--- src/rtl/seq_multiplier_pkg.sv ---
// Shared definitions for the sequential shift-add multiplier: state encodings
// and default operand width.
package seq_multiplier_pkg;

    localparam int MUL_N_DEFAULT = 16;

    typedef enum logic [1:0] {
        ST_IDLE = 2'd0,
        ST_RUN  = 2'd1,
        ST_DONE = 2'd2
    } mul_state_e;

endpackage

--- src/rtl/seq_multiplier_shift_add_step.sv ---
// One combinational shift-add step: conditionally add the shifted multiplier
// into the accumulator, then advance both shifters.
module shift_add_step #(
    parameter int N = 16
) (
    input  logic [2*N-1:0] acc,
    input  logic [N-1:0]   mcand,
    input  logic [2*N-1:0] mplier,
    output logic [2*N-1:0] acc_nxt,
    output logic [N-1:0]   mcand_nxt,
    output logic [2*N-1:0] mplier_nxt
);

    always_comb begin
        acc_nxt    = mcand[0] ? (acc + mplier) : acc;
        mcand_nxt  = mcand >> 1;
        mplier_nxt = mplier << 1;
    end

endmodule

--- src/rtl/seq_multiplier.sv ---
// Multi-cycle unsigned shift-add multiplier: N steps per product, 2N-bit result
// held in z and qualified by a one-cycle done strobe.
module seq_multiplier
    import seq_multiplier_pkg::*;
#(
    parameter int N = MUL_N_DEFAULT
) (
    input  logic           clk,
    input  logic           rst_n,
    input  logic           start,
    input  logic [N-1:0]   a,
    input  logic [N-1:0]   b,
    output logic [2*N-1:0] z,
    output logic           busy,
    output logic           done
);

    localparam int CW = (N > 1) ? $clog2(N) : 1;
    localparam logic [CW-1:0] LAST = CW'(N - 1);

    mul_state_e     state_q,  state_d;
    logic [CW-1:0]  count_q,  count_d;
    logic [2*N-1:0] acc_q,    acc_d;
    logic [N-1:0]   mcand_q,  mcand_d;
    logic [2*N-1:0] mplier_q, mplier_d;
    logic [2*N-1:0] z_q,      z_d;

    logic [2*N-1:0] step_acc;
    logic [N-1:0]   step_mcand;
    logic [2*N-1:0] step_mplier;

    shift_add_step #(.N(N)) u_step (
        .acc        (acc_q),
        .mcand      (mcand_q),
        .mplier     (mplier_q),
        .acc_nxt    (step_acc),
        .mcand_nxt  (step_mcand),
        .mplier_nxt (step_mplier)
    );

    always_comb begin
        state_d  = state_q;
        count_d  = count_q;
        acc_d    = acc_q;
        mcand_d  = mcand_q;
        mplier_d = mplier_q;
        z_d      = z_q;
        case (state_q)
            ST_IDLE: begin
                if (start) begin
                    mcand_d  = a;
                    mplier_d = {{N{1'b0}}, b};
                    acc_d    = '0;
                    count_d  = '0;
                    state_d  = ST_RUN;
                end
            end
            ST_RUN: begin
                // start is deliberately not looked at here: operands stay as captured
                acc_d    = step_acc;
                mcand_d  = step_mcand;
                mplier_d = step_mplier;
                count_d  = count_q + 1'b1;
                if (count_q == LAST) begin
                    z_d     = step_acc;
                    count_d = '0;
                    state_d = ST_DONE;
                end
            end
            ST_DONE: begin
                if (start) begin
                    mcand_d  = a;
                    mplier_d = {{N{1'b0}}, b};
                    acc_d    = '0;
                    count_d  = '0;
                    state_d  = ST_RUN;
                end else begin
                    state_d = ST_IDLE;
                end
            end
            default: state_d = ST_IDLE;
        endcase
    end

    always_ff @(posedge clk or negedge rst_n) begin
        if (!rst_n) begin
            state_q  <= ST_IDLE;
            count_q  <= '0;
            acc_q    <= '0;
            mcand_q  <= '0;
            mplier_q <= '0;
            z_q      <= '0;
        end else begin
            state_q  <= state_d;
            count_q  <= count_d;
            acc_q    <= acc_d;
            mcand_q  <= mcand_d;
            mplier_q <= mplier_d;
            z_q      <= z_d;
        end
    end

    assign z    = z_q;
    assign busy = (state_q == ST_RUN);
    assign done = (state_q == ST_DONE);

endmodule

--- config.mk ---
export PLATFORM = ihp-sg13g2
export DESIGN_NAME = seq_multiplier
export DESIGN_NICKNAME = d
export VERILOG_FILES = /design/src/rtl/seq_multiplier_pkg.sv /design/src/rtl/seq_multiplier_shift_add_step.sv /design/src/rtl/seq_multiplier.sv
export SDC_FILE = /design/constraint.sdc
export NUM_CORES = 1
export LEC_CHECK = 0
export ABC_AREA = 1
export BUFFER_PORTS_ARGS = -buffer_cell sg13g2_buf_2
export CAP_MARGIN = 20
export CORE_UTILIZATION = 60
export DETAILED_ROUTE_END_ITERATION = 10
export PLACE_DENSITY = 0.8
export SYNTH_ARGS = -nofsm -noshare
export SYNTH_HDL_FRONTEND = slang
export SYNTH_SLANG_ARGS = --single-unit
--- constraint.sdc ---
create_clock -name clk -period 4.06 [get_ports clk]
set_clock_uncertainty 0.1 [all_clocks]
set_input_delay 0.812 -clock clk [delete_from_list [all_inputs] [get_ports clk]]
set_output_delay 0.812 -clock clk [all_outputs]
set_load 0.01 [all_outputs]
# Word level (Yosys, flattened, before mapping)
# Index checks and enable logic that the tools add are counted.
# op_classes
n_reduce_logical	6
add_sub_neg	2
mux	14
eq_ne	6
# ops
operator	count
$pmux 32 s2	2
$mux 32	3
$add 32x32->32	1
$pmux 16 s2	1
$mux 16	1
$mux 4	2
$pmux 4 s2	1
$pmux 2 s3	1
$reduce_and 2->1	3
$add 4x1->4 const B	1
$eq 4x4->1 const B	1
$mux 2	2
$ne 2x1->1 const B	2
$eq 2x1->1 const B	1
$eq 2x2->1 const B	1
$logic_not 2->1	1
$ne 2x2->1 const B	1
$reduce_bool 2->1	1
$reduce_or 2->1	1
$mux 1	1
# word_totals
output_inout_bits	34
ff_bits	118
wordCells	34
input_bits	35

# Longest topological paths before layout
# depth
depth_word	4
mapped_depth	38
mapped_depth_nobuf	38

# Modules after synthesis
# A second synthesis with hierarchy kept.
# hier_totals
cells_unflattened	976
hier_area_um2	13043.7
# by_module_without_submodules
module	n_inst	area_each_um2	cells_per_inst	seq_area_each_um2
seq_multiplier	1	9665.3	584	5780.7
shift_add_step	1	3378.4	392	0.0

# Worst setup path after synthesis
# OpenSTA, ideal clock, no wires.
# synth_path
kind	reg-to-reg
start	register acc_q[0]
end	register z_q[30] (netlist: z[30])
synth_period_minus_slack_ns	2.634
path_stages_with_launch	37
t_required_ns	3.841
arrival_time_ns	2.415
setup_slack_ns	1.426
setup_ns	0.119
path_buffers	0
cell_sequence	dfrbpq_1 > nand2_2 > o21ai_1 > nand2_2 > nand2_2 > nand2_2 > nand2_2 > nand2_2 > nand2b_2 > nand3_1 > nand2b_2 > nand3_1 > nand2_2 > nand3_1 > nand2_2 > nand3_1 > nand2_2 > nand3_1 > nand2_2 > nand3_1 > nand2_2 > nand3_1 > nand2_2 > nand3_1 > nand2_2 > nand3_1 > nand2_2 > nand2_2 > nand2_2 > nand2_2 > nand2_2 > nand2_2 > nand2_2 > xnor2_1 > nand2_2 > nand3_1 > nand2_2
# synth_via
elab_chain_len	2
# synth_lines
element	line_no	text
from (decl)	seq_multiplier.sv:23	logic [2*N-1:0] acc_q, acc_d;
from (signal assigned)	seq_multiplier.sv:89	acc_q <= '0;
from (signal assigned)	seq_multiplier.sv:96	acc_q <= acc_d;
$add 32x32->32	seq_multiplier_shift_add_step.sv:15	acc_nxt = mcand[0] ? (acc + mplier) : acc;
$mux 32	seq_multiplier_shift_add_step.sv:15	
to (signal assigned)	seq_multiplier.sv:99	z_q <= z_d;
to (decl)	seq_multiplier.sv:26	logic [2*N-1:0] z_q, z_d;
# Every way passes these cells.
# A chain may end at the register's enable or synchronous reset.

# Final worst setup path
# layout_path
start	register acc_q[0]
end	register z_q[31] (netlist: z[31])
# The elaborated chain is that of the path after synthesis.

==> tab_implementation.tex <==
\begin{tabular}{lr}
\hline
Metric & Value \\
\hline
\multicolumn{2}{l}{\textbf{Routing}} \\
Final antenna-violating net count & 0 \\
First-iteration detailed-routing DRC count & 336 \\
Routed via count divided by cell count & 5.96 \\
DRC Markers & 0 \\
Vias post-DR & 5750 \\
Routed Wire Length & 21200 um \\
Average wire per cell in the routed design & approximately 22 um \\
Number of iterations in the first detailed-routing pass & 4 \\
\multicolumn{2}{l}{\textbf{Die}} \\
Tap cell count & 0 \\
Number of primary I/O pins & just under 70 \\
CORE AREA & between 15000 and 20000 um\^{}2 \\
Initial core utilization & 61.5\% \\
Area of the die & between 30000 and 40000 um\^{}2 \\
Width of the die & 174 um \\
Die boundary height & about 170 um \\
\# rows & 36 \\
\multicolumn{2}{l}{\textbf{Yosys}} \\
Area of the mapped netlist & 11600 um\^{}2 \\
Per-instance average area after synthesis & between 10 and 15 um\^{}2 \\
Main flop type after synthesis & sg13g2\_dfrbpq\_1 \\
Count of warnings emitted by yosys & 1 \\
Post-Synthesis Cells & 807 \\
Sequential cell area fraction in the yosys report & between 40\% and 50\% \\
Post-synthesis net count & 842 \\
Synth Register Bits & 118 \\
Number of different library cells in the post-synthesis netlist & 27 \\
\multicolumn{2}{l}{\textbf{Placement}} \\
Buffers added on ports & between 60 and 70 \\
RD Place Congestion & approximately 0.53 \\
Detailed Place HPWL & 15800 um \\
Instance area at placement & roughly 12000 um\^{}2 \\
Number of cells in the design after placement & about 910 \\
Post-placement setup slack & approximately 1.0 ns \\
\multicolumn{2}{l}{\textbf{GRT}} \\
Via count of the first global-routing pass & slightly below 6000 \\
Highest-utilization routing layer at the global route stage & Metal2 \\
Fraction of Metal2 tracks used by global routing & 25.1\% \\
Fraction of Metal3 tracks used by global routing & 14.6\% \\
Congestion Overflow GR & 0 \\
First-pass GRT wire length & 34900 um \\
Total GRT Usage & roughly a tenth \\
Antenna violations before repair & 0 \\
Routing usage on Metal4 & 0\% \\
Pin count of the biggest net entering global routing & 17 \\
\multicolumn{2}{l}{\textbf{STA}} \\
Final Hold Viols & 0 \\
Hold slack & 0.185 ns \\
Share of the clock period used by the worst path after layout & 76.1\% \\
Number of failing setup endpoints in the final timing report & 0 \\
Minimum period implied by the final worst setup slack & around 3.1 ns \\
Final sum of negative setup slack & 0 ns \\
Max-slew violation count & 0 \\
Max\_slew headroom & a little over four fifths \\
Pins over their fanout limit & 1 \\
Transition time at the pin with the least slew margin & between 0.3 and 0.4 ns \\
Unrepaired setup endpoints after global routing & no \\
Maximum clock rate & roughly 320 MHz \\
Final Worst Setup Slack & between 0.9 and 1 ns \\
\multicolumn{2}{l}{\textbf{Finish}} \\
Synthesis-to-finish area growth & 19.8\% \\
Highest-count cells in the layout ignoring fill and taps & sg13g2\_nand2\_1, sg13g2\_dfrbpq\_1, sg13g2\_inv\_1 \\
Final design instance area without fill & 13900 um\^{}2 \\
Non-Filler Instances & about 960 \\
Storage cell area & about 5800 um\^{}2 \\
Footprint of the multi-input gates & about 4900 um\^{}2 \\
\# diodes & 0 \\
Number of filler cells placed in the layout & between 800 and 900 \\
Core Util, Final & around three quarters \\
Most frequent standard cell in the layout excluding fill and tap cells & sg13g2\_nand2\_1 \\
Total Nets Final & 991 \\
Layout cell share with drive strength beyond 1 & between 10\% and 20\% \\
\multicolumn{2}{l}{\textbf{Min path}} \\
Worst hold path class & reg -> reg \\
\multicolumn{2}{l}{\textbf{Power}} \\
Post-layout total power & around 6.4 mW \\
Power Dens Cells & 463 nW/um\^{}2 \\
Lkg Pwr & 421 nW \\
Maximum VDD drop & about 0.0084 V \\
\multicolumn{2}{l}{\textbf{Clocking}} \\
Clock-pin transition on the worst setup and hold timing paths & 0.02 ns \\
Number of instances resized during post-cts repair & 0 \\
Number of buffers created by CTS & between 40 and 50 \\
Clk buf depth & 3 \\
Clock Sinks & approximately 120 \\
Clock latency at the later pin of the worst-skew pair & 0.36 ns \\
Clock Root Buffer & sg13g2\_buf\_8 \\
CTS tree & built \\
Maximum level of the CTS H-tree & 5 \\
Setup Buffers After CTS & 0 \\
Hold Buf Count CTS & 0 \\
\multicolumn{2}{l}{\textbf{Worst setup path}} \\
Maximum fanout count along the critical path & 3 \\
Register-to-register path setup slack & 0.97 ns \\
Reg2reg end & z[31]\$\_DFFE\_PN0P\_ \\
Stage delay of the slowest cell on the critical path & $\sim$0.21 ns \\
Classification of the worst setup path & reg -> reg \\
Worst EP arrival & between 3 and 4 ns \\
Crit path capture type & flip-flop \\
Critical Path Slowest Stage Cell & sg13g2\_dfrbpq\_1 \\
Startpoint type of the worst setup path & flip-flop \\
Crit path capture & z[31]\$\_DFFE\_PN0P\_ \\
Critical path's most frequent cell & sg13g2\_nand2\_2 \\
Worst Setup SP & acc\_q[0]\$\_DFFE\_PN0P\_ \\
CP required & about 4.2 ns \\
RR Startpoint & acc\_q[0]\$\_DFFE\_PN0P\_ \\
Depth of the most critical reg-to-reg path & 38 \\
\multicolumn{2}{l}{\textbf{Outcome}} \\
Result of the run & complete, but fails checks \\
Failing checks & max-fanout violations \\
\multicolumn{2}{l}{\textbf{Job}} \\
Number of violations of the max-capacitance limit & 0 \\
\hline
\end{tabular}
==> worst max-delay path: cells and delay by family (launching register included) <==
kind | cells | cell delay, ns
flops | 1 | 0.21
compound gates | 1 | 0.19
simple gates | 37 | 2.50
==> layout make-up <==
| cell class | count | share of cell area, % |
|---|---|---|
| Sequential cell | 118 | 41.5 |
| Multi-Input combinational cell | 551 | 35.3 |
| Clock buffer | 49 | 10.8 |
| Timing Repair Buffer | 135 | 7.93 |
| Inverter | 101 | 3.99 |
| Clock inverter | 10 | 0.391 |
==> registers in the layout, indices dropped and copies added (netlist names) <==
name / flops
count_q: 4
mplier_q: 32
acc_q: 32
state_q: 2
mcand_q: 16
z: 32
==> per-layer routing <==
| layer | vias to the layer above | routed length, um |
|---|---|---|
| Metal1 | 3020 | - |
| Metal2 | 2589 | 11500 |
| Metal3 | 141 | 9000 |
| Metal4 | 0 | 717 |
| Metal5 | - | 0 |
==> cell families after synthesis <==
group / share of synthesized area (%)
flip-flops: 49.8
AND/OR/NAND/NOR: 25.9
buffers and inverters: 7.89
XOR/XNOR: 2.25
AO/OA/AOI/OAI: 14.1
multiplexers: 0.156
==> where the power goes <==
part,internal [mW],switching (mW)
Combinational,0.863,1.36
Sequential,2.37,0.221
Clock,1.17,0.455
==> synth_stat cells, types with 2 or more instances <==
master	number	area [um^2]
sg13g2_xor2_1	7	102
sg13g2_nor3_1	30	272
sg13g2_nand2b_1	14	127
sg13g2_a21oi_1	35	318
sg13g2_xnor2_1	11	160
sg13g2_buf_2	2	18.1
sg13g2_buf_1	29	210
sg13g2_nor2b_1	16	145
sg13g2_a22oi_1	2	21.7
sg13g2_nand2b_2	2	29.0
sg13g2_buf_8	5	118
sg13g2_a221oi_1	30	435
sg13g2_dfrbpq_1	118	5780
sg13g2_inv_1	100	544
sg13g2_o21ai_1	95	862
sg13g2_nand3_1	25	227
sg13g2_nor2_1	47	341
sg13g2_nand2_1	196	1420
sg13g2_nand2_2	35	381
==> worst min-delay path by stage <==
stage                      startpoint                     end  slack (ns)  cells after the start
2_1_floorplan  count_q[3]$_DFFE_PN0P_  count_q[3]$_DFFE_PN0P_        0.18                      2
3_3_place_gp        z[22]$_DFFE_PN0P_       z[22]$_DFFE_PN0P_        0.18                      2
3_5_place_dp         z[3]$_DFFE_PN0P_        z[3]$_DFFE_PN0P_        0.18                      2
4_1_cts              z[3]$_DFFE_PN0P_        z[3]$_DFFE_PN0P_        0.19                      2
5_1_grt              z[2]$_DFFE_PN0P_        z[2]$_DFFE_PN0P_        0.20                      2
6_report            z[25]$_DFFE_PN0P_       z[25]$_DFFE_PN0P_        0.19                      2
No activity file was read; power rests on OpenSTA's default activity.
